### src/rtl/spike_encoder_if.sv
// Pixel handshake between an upstream image source (master) and the spike encoder (slave).
interface spike_encoder_if #(
  parameter int INT_WIDTH = 8
);
  logic                 pix_valid;
  logic                 pix_ready;
  logic [INT_WIDTH-1:0] pix_data;
  logic [INT_WIDTH-1:0] threshold;

  modport master (output pix_valid, output pix_data, output threshold, input pix_ready);
  modport slave  (input pix_valid, input pix_data, input threshold, output pix_ready);
endinterface

### src/rtl/spike_encoder.sv
// Time-to-first-spike encoder: fills a shadow frame of pixel spike times and publishes it
// as a whole frame at the start of each time period once the shadow buffer is complete.
module spike_encoder #(
  parameter int NUM_SPIKES      = 16,
  parameter int INT_WIDTH       = 8,
  parameter int LOG_TIME_PERIOD = 3
) (
  input  logic                                       clk,
  input  logic                                       rst_l,
  spike_encoder_if.slave                             pix,
  output logic [LOG_TIME_PERIOD:0]                   time_val,
  output logic [NUM_SPIKES*(LOG_TIME_PERIOD+1)-1:0]  spike_times,
  output logic                                       frame_valid,
  output logic                                       frame_start
);
  localparam int TW          = LOG_TIME_PERIOD + 1;
  localparam int TIME_PERIOD = 1 << LOG_TIME_PERIOD;
  localparam int IDX_W       = (NUM_SPIKES > 1) ? $clog2(NUM_SPIKES) : 1;
  localparam logic [TW-1:0]    NO_SPIKE   = TW'(TIME_PERIOD);
  localparam logic [TW-1:0]    LAST_PHASE = TW'(TIME_PERIOD - 1);
  localparam logic [IDX_W-1:0] LAST_IDX   = IDX_W'(NUM_SPIKES - 1);

  typedef enum logic {FILL, FULL} state_e;

  state_e                        state_q, state_d;
  logic [IDX_W-1:0]              index_q, index_d;
  logic [NUM_SPIKES-1:0][TW-1:0] shadow_q, shadow_d;
  logic [NUM_SPIKES-1:0][TW-1:0] spikes_q, spikes_d;
  logic [TW-1:0]                 time_q, time_d;
  logic                          frame_valid_q, frame_valid_d;
  logic                          frame_start_q, frame_start_d;
  logic                          ready_q, ready_d;
  logic                          wrap;
  logic                          accept;
  logic [TW-1:0]                 slot_val;

  assign wrap   = (time_q == LAST_PHASE);
  assign accept = pix.pix_valid & ready_q;

  // Top bits of the inverted intensity equal (max - pix) >> (INT_WIDTH - LOG_TIME_PERIOD).
  always_comb begin
    slot_val = {1'b0, ~pix.pix_data[INT_WIDTH-1 -: LOG_TIME_PERIOD]};
    if (pix.pix_data < pix.threshold) begin
      slot_val = NO_SPIKE;
    end
  end

  always_comb begin
    state_d       = state_q;
    index_d       = index_q;
    shadow_d      = shadow_q;
    spikes_d      = spikes_q;
    frame_valid_d = frame_valid_q;
    frame_start_d = 1'b0;
    time_d        = wrap ? '0 : time_q + 1'b1;

    if (state_q == FILL && accept) begin
      shadow_d[index_q] = slot_val;
      if (index_q == LAST_IDX) begin
        state_d = FULL;
      end else begin
        index_d = index_q + 1'b1;
      end
    end

    // Output frame registers only ever move at the period boundary.
    if (wrap) begin
      if (state_q == FULL) begin
        spikes_d      = shadow_q;
        frame_valid_d = 1'b1;
        frame_start_d = 1'b1;
        state_d       = FILL;
        index_d       = '0;
      end else begin
        spikes_d      = {NUM_SPIKES{NO_SPIKE}};
        frame_valid_d = 1'b0;
      end
    end

    ready_d = (state_d == FILL);
  end

  always_ff @(posedge clk or negedge rst_l) begin
    if (!rst_l) begin
      state_q       <= FILL;
      index_q       <= '0;
      shadow_q      <= {NUM_SPIKES{NO_SPIKE}};
      spikes_q      <= {NUM_SPIKES{NO_SPIKE}};
      time_q        <= '0;
      frame_valid_q <= 1'b0;
      frame_start_q <= 1'b0;
      ready_q       <= 1'b0;
    end else begin
      state_q       <= state_d;
      index_q       <= index_d;
      shadow_q      <= shadow_d;
      spikes_q      <= spikes_d;
      time_q        <= time_d;
      frame_valid_q <= frame_valid_d;
      frame_start_q <= frame_start_d;
      ready_q       <= ready_d;
    end
  end

  assign pix.pix_ready = ready_q;
  assign time_val      = time_q;
  assign spike_times   = spikes_q;
  assign frame_valid   = frame_valid_q;
  assign frame_start   = frame_start_q;
endmodule

### src/flat_wrapper.sv
// flat-port wrapper written by rule: the top's interface ports become plain ports
module spike_encoder_flat 
#(
  parameter int NUM_SPIKES      = 16,
  parameter int INT_WIDTH       = 8,
  parameter int LOG_TIME_PERIOD = 3
)
  (clk, rst_l, time_val, spike_times, frame_valid, frame_start, pix_pix_valid, pix_pix_data, pix_threshold, pix_pix_ready);
  spike_encoder_if #(.INT_WIDTH(INT_WIDTH)) pix_i ();
  input  logic clk;
  input  logic rst_l;
  output logic [LOG_TIME_PERIOD:0] time_val;
  output logic [NUM_SPIKES*(LOG_TIME_PERIOD+1)-1:0] spike_times;
  output logic frame_valid;
  output logic frame_start;
  input wire logic [$bits(pix_i.pix_valid)-1:0] pix_pix_valid;
  input wire logic [$bits(pix_i.pix_data)-1:0] pix_pix_data;
  input wire logic [$bits(pix_i.threshold)-1:0] pix_threshold;
  output wire logic [$bits(pix_i.pix_ready)-1:0] pix_pix_ready;
  assign pix_i.pix_valid = pix_pix_valid;
  assign pix_i.pix_data = pix_pix_data;
  assign pix_i.threshold = pix_threshold;
  assign pix_pix_ready = pix_i.pix_ready;
  spike_encoder #(.NUM_SPIKES(NUM_SPIKES), .INT_WIDTH(INT_WIDTH), .LOG_TIME_PERIOD(LOG_TIME_PERIOD)) u_core (.clk(clk), .rst_l(rst_l), .pix(pix_i), .time_val(time_val), .spike_times(spike_times), .frame_valid(frame_valid), .frame_start(frame_start));
endmodule
### config.mk
export PLATFORM = asap7
export DESIGN_NAME = spike_encoder_flat
export DESIGN_NICKNAME = d
export VERILOG_FILES = /design/src/rtl/spike_encoder_if.sv /design/src/rtl/spike_encoder.sv /design/src/flat_wrapper.sv
export SDC_FILE = /design/constraint.sdc
export NUM_CORES = 1
export LEC_CHECK = 0
export ABC_AREA = 1
export CAP_MARGIN = 30
export CORE_ASPECT_RATIO = 1.2
export CORE_MARGIN = 2
export CORE_UTILIZATION = 40
export CORNER = BC
export CTS_CLUSTER_SIZE = 10
export DETAILED_ROUTE_END_ITERATION = 8
export DONT_BUFFER_PORTS = 1
export SYNTH_ARGS = -nofsm -noshare
export SYNTH_HDL_FRONTEND = slang
export SYNTH_SLANG_ARGS = --single-unit
### constraint.sdc
# times in ps, capacitances in fF
create_clock -name clk -period 485 [get_ports clk]
set_input_delay 97 -clock clk [delete_from_list [all_inputs] [get_ports clk]]
set_output_delay 97 -clock clk [all_outputs]
set_load 2 [all_outputs]
# After elaboration in Yosys (flattened, before gate mapping)
# Cells that the tools add are included.
# Widths: inputs -> output; s select.
[word_totals]
reg_bits = 140
input_bits = 19
out_inout_bits = 71
word_cells = 67
[classes]
n_addsub = 2
n_lt_le_gt_ge = 3
n_eq_ne = 2
muxes = 16
bitwise_logic = 4
n_reduce_logical = 2
[op_table]
columns = ["op", "count"]
rows = [
  ["$bwmux 64", 1],
  ["$mux 64", 1],
  ["$mux 4", 7],
  ["$demux 4 s4", 1],
  ["$add 4x1->4 const B", 2],
  ["$lt 8x8->1", 1],
  ["$mux 1", 6],
  ["$lt 4x5->1 const B", 1],
  ["$eq 4x3->1 const B", 1],
  ["$eq 4x4->1 const B", 1],
  ["$ge 4x1->1 const B", 1],
  ["$not 3->3", 1],
  ["$logic_and 1x1->1", 2],
  ["$not 1->1", 2],
  ["$and 1x1->1", 1],
]

# Depth between registers and ports, before layout
# Gate-level depths: netlist of the first run.
[depth]
ltp_word = 6
depth_mapped = 9
depth_no_buf = 7

# Worst setup path after synthesis of the first run
# OpenSTA, ideal clock, no wires.
[synth_timing]
kind = "input-to-reg"
start = "input pix_threshold[7]"
end = "register u_core.shadow_q[34] in the netlist's numbering"
arrival_ps = 208.7
required_time_ps = 469.9
slack_ps = 261.1
cell_stages = 8
path_buffers = 2
cell_sequence = "XOR2x1 NOR2x1 NAND2x1 OAI21x1 BUFx6f NAND2x2 BUFx12f AOI21x1"
[synth_via]
elab_chain_len = 3
[synth_lines]
columns = ["element", "line", "rtl"]
rows = [
  ["start: declaration", "flat_wrapper.sv:18", "input wire logic [$bits(pix_i.threshold)-1:0] pix_threshold;"],
  ["$lt 8x8->1", "spike_encoder.sv:43", "if (pix.pix_data < pix.threshold) begin"],
  ["$mux 4", "spike_encoder.sv:43", ""],
  ["$bwmux 64", "spike_encoder.sv:58", "shadow_d[index_q] = slot_val;"],
  ["end signal: assignment", "spike_encoder.sv:87", "shadow_q <= {NUM_SPIKES{NO_SPIKE}};"],
  ["end signal: assignment", "spike_encoder.sv:96", "shadow_q <= shadow_d;"],
  ["end: declaration", "spike_encoder.sv:27", "logic [NUM_SPIKES-1:0][TW-1:0] shadow_q, shadow_d;"],
]
# No other way between the ends.
# A chain may end at the register's enable or synchronous reset.

# Worst setup path after layout of the first run
[layout_timing]
start = "input pix_threshold[1]"
end = "register u_core.shadow_q[49] in the netlist's numbering"
# Same word-level chain as after synthesis.

==> results of run 1 <==
## Yosys cell counts
master       instances  area, µm²
INVx1              151      6.605
OAI21x1             19      2.216
AOI211x1             2     0.3499
BUFx6f               1     0.1458
OA211x2              1     0.1166
NAND2x1              9     0.7873
INVx2                2     0.1166
AO22x1              48      6.299
NOR2x1              12      1.050
BUFx4f               1     0.1166
BUFx12f              3     0.7873
NAND2x2              3     0.4374
TIEHIx1              1    0.04374
XOR2x1               3     0.5249
AND3x1               4     0.3499
AOI21x1            100      11.66
BUFx2               16      1.166
DFFASRHQNx1        140      53.07
BUFx3               14      1.225
AND2x2              20      1.750
XOR2x2               6     0.9623
OA21x2               2     0.2041
AO21x1              19      1.662
AOI22x1             16      2.333
AND3x4               1     0.2041
## power groups by stage
stage	Combinational [µW]	Sequential, µW	Clock (µW)
6_report	507	663	436
2_1_floorplan	484	661	0
5_1_grt	541	670	456
4_1_cts	514	664	441
3_3_place_gp	506	671	0
3_5_place_dp	512	673	0
## critical path, stage by stage
cell and delay (ps):
INVx1 8, NOR2x1 10, OAI21x1 10, AOI21x1 10, OAI21x1 78, NAND2x2 57, AOI21x1 19
## logic make-up (layout without fill, tap and decap cells)
| logic type | after synthesis | after routing | share of synthesized area [%] |
|---|---|---|---|
| and+or+nand+nor | 49 | 49 | 4.861 |
| AOI/OAI and AO/OA | 207 | 207 | 26.38 |
| xor gates and xnor gates | 9 | 9 | 1.579 |
| buffers and inverters | 188 | 185 | 10.79 |
| DFF | 140 | 140 | 56.35 |
| other | 1 | 140 | 0.04644 |
## metal layers
metal	vias to the layer above	share of wire, %	global-route usage (%)
M7	-	0	0
M2	3254	35	12.86
M5	0	3.0	1.833
M6	0	0	0
M1	1985	-	-
M3	276	51	12.36
M4	60	11	2.837
## sequential cells by signal, summed over array words and instances, names as in the netlist
signal                flops
u_core.shadow_q          64
u_core.spike_times       64
u_core.index_q            4
u_core.time_val           4
u_core.frame_start        1
u_core.frame_valid        1
u_core.pix.pix_ready      1
u_core.state_q            1
## path summary, 6_finish.rpt
check	from	end	slack, ps
worst max-delay path	pix_threshold[1]	u_core.shadow_q[49]	221
worst min-delay path	rst_l	u_core.spike_times[45]	26
worst max register to register	u_core.time_val[0]	u_core.index_q[1]	235
worst min register to register	u_core.shadow_q[7]	u_core.spike_times[7]	37
max in group asynchronous	rst_l	u_core.spike_times[3]	387
min in group clk	u_core.shadow_q[7]	u_core.spike_times[7]	37
## through the flow
step,cell area (µm²),instances,hold WS (ps)
2_1_floorplan,100.3,733,37.19
3_3_place_gp,100.4,820,39.35
3_5_place_dp,100.4,820,39.49
4_1_cts,105.5,852,25.40
5_1_grt,105.5,852,21.65
6_report,105.5,852,26.42
## cell type report
cell class / count / area [µm²] / share of cell area [%]
Clock buffer: 21 / 4.082 / 3.870
Clock inverter: 11 / 1.006 / 0.9537
Inverter: 153 / 6.736 / 6.386
Multi-Input combinational cell: 265 / 30.91 / 29.30
Sequential cell: 140 / 53.07 / 50.31
Tap cell: 122 / 3.558 / 3.373
Tie cell: 140 / 6.124 / 5.805
==> flow_summary.ini, run 1 <==
[cells_and_area]
area_growth_pct = 12.00
fin_nets = 736
drive_above_1_share_pct = 9.315
final_common_cell = INVx1
diodes = 0
postLayoutCoreUtil_pct = 45.97
final_cell_mix = 150 x INVx1, 140 x DFFASRHQNx1, 140 x TIEHIx1
fill_cells = 1160

[logic_synthesis]
yosysWarnings = 1
postSynthAreaPerCell_um2 = 0.1586
synth_cell_type_count = 25
syn_area_um2 = 94.19
syn_inst = 594
synth-seq-cells = 140
ys_seq_area_share_pct = 56.35

[setup_path]
r2r_cells = 6
cp.arrival_ps = 306
cp-start-kind = input port
critPathMaxFanout = 19
critical_path_class = in2reg
end_kind = flip-flop
crit_required_ps = 527

[cts]
cts_buffers = 17
clk_latency_ps = 62
postCtsSetupBuffers = 0
htreeDepth = 4
clk_pin_slew_ps = 11
clockBufferDepth = 2
cts_tree = done
cts.sinks = 140
cts_resized = 0
cts-root-buf = BUFx4
hold_buffers = 0

[route]
wl_m2_um = 641
wl_m3_um = 948
drtPass1Iterations = 4
drc_errors = 0
wl_um = 1841
via_per_inst = 6.543
postRouteAntennaNets = 0
vias = 5575
first_iter_violations = 113
m4_wirelength_um = 195
wl_per_cell_um = 2.161

[hold_path]
holdCritPathClass = in2async

[grt]
grt.total_usage_pct = 6.095
grt_max_degree = 141
overflow = 0
grt_pass1_vias = 5144
grt_pass1_wl_um = 2895

[pwr]
p_leak_uw = 0.04138
power_density_nw_per_um2 = 15220
netSwitchingFraction_pct = 37.22
p_int_uw = 1008
clkPwrFrac_pct = 27.2
p_seq_share_pct = 41.3
combPwrFrac_pct = 31.6
power_switching_uw = 597.6
vdd_drop_max_v = 0.003563
power.total_uw = 1605

[timing]
drv_slew = 0
tightest_slew_ps = 199.5
final.setup_skew_ps = 3.852
tns_ps = 0
rsz0062_at_grt = false
fin_crit_ps = 263.9
post-route-period-util_pct = 54.40
worst_slack_ps = 221.1
fmax_mhz = 3790
hold_viol_final = 0
relSlewSlack_pct = 37.67
setup_viol = 0

[placed_design]
place_congestion = 0.5355
numPortBuffers = 0
dp_hpwl_um = 1277
pre_cts_slack_ps = 159.5

[die]
die_h_um = 20.81
die_x_um = 18.01
core.rowCount = 61
pin_count = 90
dieArea_um2 = 374.7
core-area_um2 = 229.5
start_util_pct = 41.05

[run_status]
status = complete, no violations

[run]
cap_viol_max_count = 0
No activity file was read; power rests on OpenSTA's default activity.
==> run 2: changes to the inputs <==
clock period = 260 ps   (was 485 ps; I/O delays follow)
==> flow_summary.ini, run 2 (synthesis results as in run 1) <==
[run_status]
status = complete, no violations

[pwr]
p_int_uw = 1869
power_density_nw_per_um2 = 28280
netSwitchingFraction_pct = 38.30
vdd_drop_max_v = 0.007040
power_switching_uw = 1160
clkPwrFrac_pct = 26.2
p_leak_uw = 0.04296
combPwrFrac_pct = 32.9
p_seq_share_pct = 40.8

[cts]
hold_buffers = 1
cts_buffers = 17
cts_tree = done
clk_pin_slew_ps = 13
clk_latency_ps = 63
postCtsSetupBuffers = 0
clockBufferDepth = 2
htreeDepth = 4
cts.sinks = 140
cts-root-buf = BUFx4

[die]
core.rowCount = 61
die_h_um = 20.81
pin_count = 90
start_util_pct = 41.05
dieArea_um2 = 374.7
core-area_um2 = 229.5
die_x_um = 18.01

[setup_path]
cp_slowest_cell = DFFASRHQNx1
crit_chain = NOR2x1, NAND2x1, NOR2x1, AND2x2, BUFx6f, AO22x1
cp-start-kind = flip-flop
end_kind = flip-flop
critPathMaxFanout = 31
critPathMaxStageDelay_ps = 52
cp_common_cell = NOR2x1
path_buf_inv = 1
crit_family = simple AND/OR/NAND/NOR gates
critical_path_class = reg2reg
cp.arrival_ps = 289
crit_required_ps = 317

[route]
drc_errors = 0
vias = 5638
via_per_inst = 6.503
postRouteAntennaNets = 0
drtPass1Iterations = 4
wl_per_cell_um = 2.160
first_iter_violations = 183
wl_um = 1873

[timing]
rsz0062_at_grt = false
final.setup_skew_ps = 4.230
fin_crit_ps = 232.3
hold_viol_final = 0
setup_viol = 0
drv_slew = 0
post-route-period-util_pct = 89.36
tns_ps = 0
relSlewSlack_pct = 17.93
tightest_slew_ps = 262.6
fmax_mhz = 4304

[placed_design]
place_area_um2 = 101.8
place_congestion = 0.5398
dp_hpwl_um = 1324
numPortBuffers = 0

[grt]
grt_pass1_wl_um = 2917
grt_max_degree = 141
grt.total_usage_pct = 6.172
grt_pass1_vias = 5308
overflow = 0

[hold_path]
holdCritPathClass = in2async

[cells_and_area]
drive_above_1_share_pct = 11.14
area_growth_pct = 13.72
fill_cells = 1125
stdcell_area_um2 = 107.1
fin_nets = 751
final_cell_mix = 150 x INVx1, 140 x DFFASRHQNx1, 140 x TIEHIx1
diodes = 0
postLayoutCoreUtil_pct = 46.68
final_common_cell = INVx1

[run]
cap_viol_max_count = 0
==> run 2: cell types whose count changed in the layout (fill, tap and decap cells not counted) <==
| cell | change |
|---|---|
| BUFx2 | -1 |
| CKINVDCx5p33 | +1 |
| BUFx6f | +3 |
| INVx5 | +2 |
| BUFx12 | -1 |
| BUFx3 | +11 |
==> run 2: final timing paths <==
check,cells past startpoint,start,slack (ps),end
worst max-delay path,6,u_core.time_val[0],28,u_core.spike_times[24]
worst min-delay path,1,rst_l,4,u_core.spike_times[50]
worst max register to register,6,u_core.time_val[0],28,u_core.spike_times[24]
worst min register to register,1,u_core.shadow_q[47],37,u_core.spike_times[47]
max in group asynchronous,1,rst_l,126,u_core.shadow_q[51]
min in group clk,5,pix_pix_data[7],22,u_core.shadow_q[3]
==> run 2: routing by layer <==
| layer | routed length, µm | share of wire [%] | track usage [%] |
|---|---|---|---|
| M2 | 665 | 36 | 12.75 |
| M3 | 980 | 52 | 12.89 |
| M4 | 183 | 9.8 | 2.868 |
| M5 | 43 | 2.3 | 1.652 |
| M6 | 0 | 0 | 0 |
| M7 | 0 | 0 | 0 |
==> run 2: final cells by class <==
type	count	area, µm²	area share, %
flip-flops and latches	140	53.07	49.55
multi-input cells	265	30.91	28.86
inverters	153	6.736	6.289
tie cells	140	6.124	5.717
clock buffers	18	3.601	3.362
well taps	122	3.558	3.322
repair buffers	15	1.575	1.470
clock inverters	14	1.531	1.429
==> run 2: through the flow <==
step	worst slack (ps)	power, µW	hold slack (ps)	cells
floorplan	81.13	2135	26.21	733
global placement	41.49	2227	39.28	834
detailed placement	41.73	2243	39.04	834
CTS	49.56	3053	14.08	867
global route	23.40	3140	5.590	867
finish	27.66	3029	3.855	867
==> run 2: worst register-to-register path, delay by kind of cell (launching register included) <==
kind	cells	stage delay (ps)
AND/OR/NAND/NOR	4	83
buffers and inverters	1	45
flip-flops	1	52
AO/OA/AOI/OAI	1	46
==> run 2: power groups by stage <==
stage	Combinational (µW)	Sequential, µW	Clock, µW
global route	1060	1250	832
CTS	1010	1240	804
global placement	975	1250	0
detailed placement	988	1250	0
floorplan	902	1230	0
finish	996	1240	795
==> run 3: changes to the inputs <==
ABC_AREA = 0   (was 1)
==> flow_summary.ini, run 3 <==
[pwr]
vdd_drop_max_v = 0.006406
p_seq_share_pct = 37.9
p_int_uw = 1762
power_switching_uw = 1003
p_leak_uw = 0.06074
netSwitchingFraction_pct = 36.28
combPwrFrac_pct = 31.9
clkPwrFrac_pct = 30.2
power_density_nw_per_um2 = 21870

[setup_path]
r2r_cells = 4
cp_slowest_cell = DFFASRHQNx1
critPathMaxFanout = 40
crit_required_ps = 305
crit_chain = NOR3x1, AND2x2, BUFx24, OAI21x1
cp.arrival_ps = 272
cp-start-kind = flip-flop
critical_path_class = reg2reg
end_kind = flip-flop
critPathMaxStageDelay_ps = 55

[route]
drc_errors = 0
vias = 7325
via_per_inst = 6.789
first_iter_violations = 194
drtPass1Iterations = 4
wl_per_cell_um = 2.195
postRouteAntennaNets = 0
wl_um = 2368

[logic_synthesis]
ys_seq_area_share_pct = 46.53
async_flop_share_pct = 100.0
synth_top_cell_area_share_pct = 46.53
synth-seq-cells = 140
yosysTopAreaCell = DFFASRHQNx1
postSynthAreaPerCell_um2 = 0.1399
syn_inst = 815
synth_common_cells = 140 x DFFASRHQNx1, 137 x INVx1, 76 x OAI21x1, 52 x AND2x2, 51 x OR3x1
syn_area_um2 = 114.1
synth_area_leaders = DFFASRHQNx1 47%, OAI21x1 7.8%, INVx1 5.3%
synth_cell_type_count = 39
yosysWarnings = 1
synth.most_common_cell = DFFASRHQNx1
ys.flop_type = DFFASRHQNx1

[placed_design]
numPortBuffers = 0
place_congestion = 0.5612
dp_hpwl_um = 1651

[die]
dieArea_um2 = 436.8
pin_count = 90
die_h_um = 22.50
core.rowCount = 67
die_x_um = 19.42
core-area_um2 = 277.4
start_util_pct = 41.11

[timing]
relSlewSlack_pct = 28.97
post-route-period-util_pct = 87.29
fmax_mhz = 4406
fin_crit_ps = 227.0
tns_ps = 0
tightest_slew_ps = 227.3
final.setup_skew_ps = 4.724
setup_viol = 0
rsz0062_at_grt = false
hold_viol_final = 3
timing.hold.ws_ps = -1.801
drv_slew = 0

[cts]
clk_latency_ps = 63
cts.sinks = 140
clockBufferDepth = 2
cts-root-buf = BUFx4
htreeDepth = 4
cts_tree = done
postCtsSetupBuffers = 0
clk_pin_slew_ps = 12
cts_buffers = 17

[cells_and_area]
diodes = 0
fin_nets = 952
area_growth_pct = 10.84
fill_cells = 1521
final_cell_mix = 140 x DFFASRHQNx1, 140 x TIEHIx1, 137 x INVx1
drive_above_1_share_pct = 15.13

[run]
cap_viol_max_count = 0

[grt]
grt_max_degree = 124
grt.total_usage_pct = 6.595
grt_pass1_wl_um = 3731
overflow = 0
grt_pass1_vias = 6809

[run_status]
violations = negative hold slack
status = complete, but fails checks

[hold_path]
holdCritPathClass = in2async
run 3: cell types whose count changed after synthesis, sizes merged, moves of 31 or more:
cell / previous run / this run
OR3: 0 / 51
AOI21: 100 / 31
OAI21: 19 / 76
AND2: 20 / 54
NAND2: 12 / 43
AND3: 5 / 38
run 3: area by class of cell:
cell class	instances	area (µm²)	share of cell area, %
clock buffers	23	4.491	3.552
multi-input cells	473	49.32	39.02
clock inverters	8	0.6707	0.5305
inverters	138	6.051	4.786
well taps	134	3.907	3.091
tie cells	140	6.124	4.844
flip-flops and latches	140	53.07	41.98
repair buffers	23	2.785	2.203
run 3: logic make-up (layout without fill, tap and decap cells):
logic type | count (synthesis) | in the layout | synth area share, %
XOR/XNOR | 7 | 7 | 0.9971
buffers and inverters | 201 | 192 | 10.26
flip-flops | 140 | 140 | 46.53
AO/OA/AOI/OAI | 213 | 213 | 21.95
adder cells (fa/ha/maj) | 1 | 1 | 0.1150
other | 1 | 140 | 0.03835
AND/OR/NAND/NOR | 252 | 252 | 20.11
run 3: layer usage:
metal / global-route usage (%) / vias to the layer above / wire, µm
M7: 0 / - / 0
M6: 0 / 0 / 0
M5: 1.670 / 0 / 61
M4: 2.586 / 59 / 205
M3: 13.47 / 340 / 1194
M2: 14.37 / 4159 / 906
M1: - / 2767 / -
run 3: final timing paths:
path / from / to / slack (ps)
worst max-delay path: u_core.time_val[0] / u_core.spike_times[12] / 33
worst min-delay path: rst_l / u_core.spike_times[12] / -2
worst max register to register: u_core.time_val[0] / u_core.spike_times[12] / 33
worst min register to register: u_core.spike_times[2] / u_core.spike_times[2] / 38
max in group asynchronous: rst_l / u_core.spike_times[23] / 149
min in group clk: pix_pix_data[7] / u_core.shadow_q[50] / 6
run 3: critical path, delay by kind of cell, from the launching register on:
kind | cells | cell delay [ps]
and+or+nand+nor | 2 | 71
AOI/OAI and AO/OA | 1 | 19
DFF | 1 | 55
buffers and inverters | 1 | 29
run 3: per-stage QoR:
stage / std cells / setup slack, ps / power, µW / area, µm² / util, %
CTS: 1079 / 38.04 / 2784 / 126.4 / 45.57
global route: 1079 / 31.07 / 2865 / 126.4 / 45.57
finish: 1079 / 33.04 / 2765 / 126.4 / 45.57
floorplan: 954 / 67.71 / 1870 / 120.1 / -
detailed placement: 1046 / 42.36 / 1929 / 121.0 / 43.62
global placement: 1046 / 43.58 / 1925 / 121.0 / 43.62
run 3: what timing repair did:
| item | CTS | global route |
|---|---|---|
| endpoints found under the hold margin | 123 | 0 |
| setup endpoints to repair | 0 | 0 |
| hold buffers | 2 | 0 |
run 3: power groups by stage:
stage                     Sequential (µW)  Clock (µW)  Combinational, µW
final                                1050         834                882
after global routing                 1060         872                930
after CTS                            1050         847                886
after detailed placement             1070           0                864
after global placement               1060           0                861
after floorplan                      1020           0                849
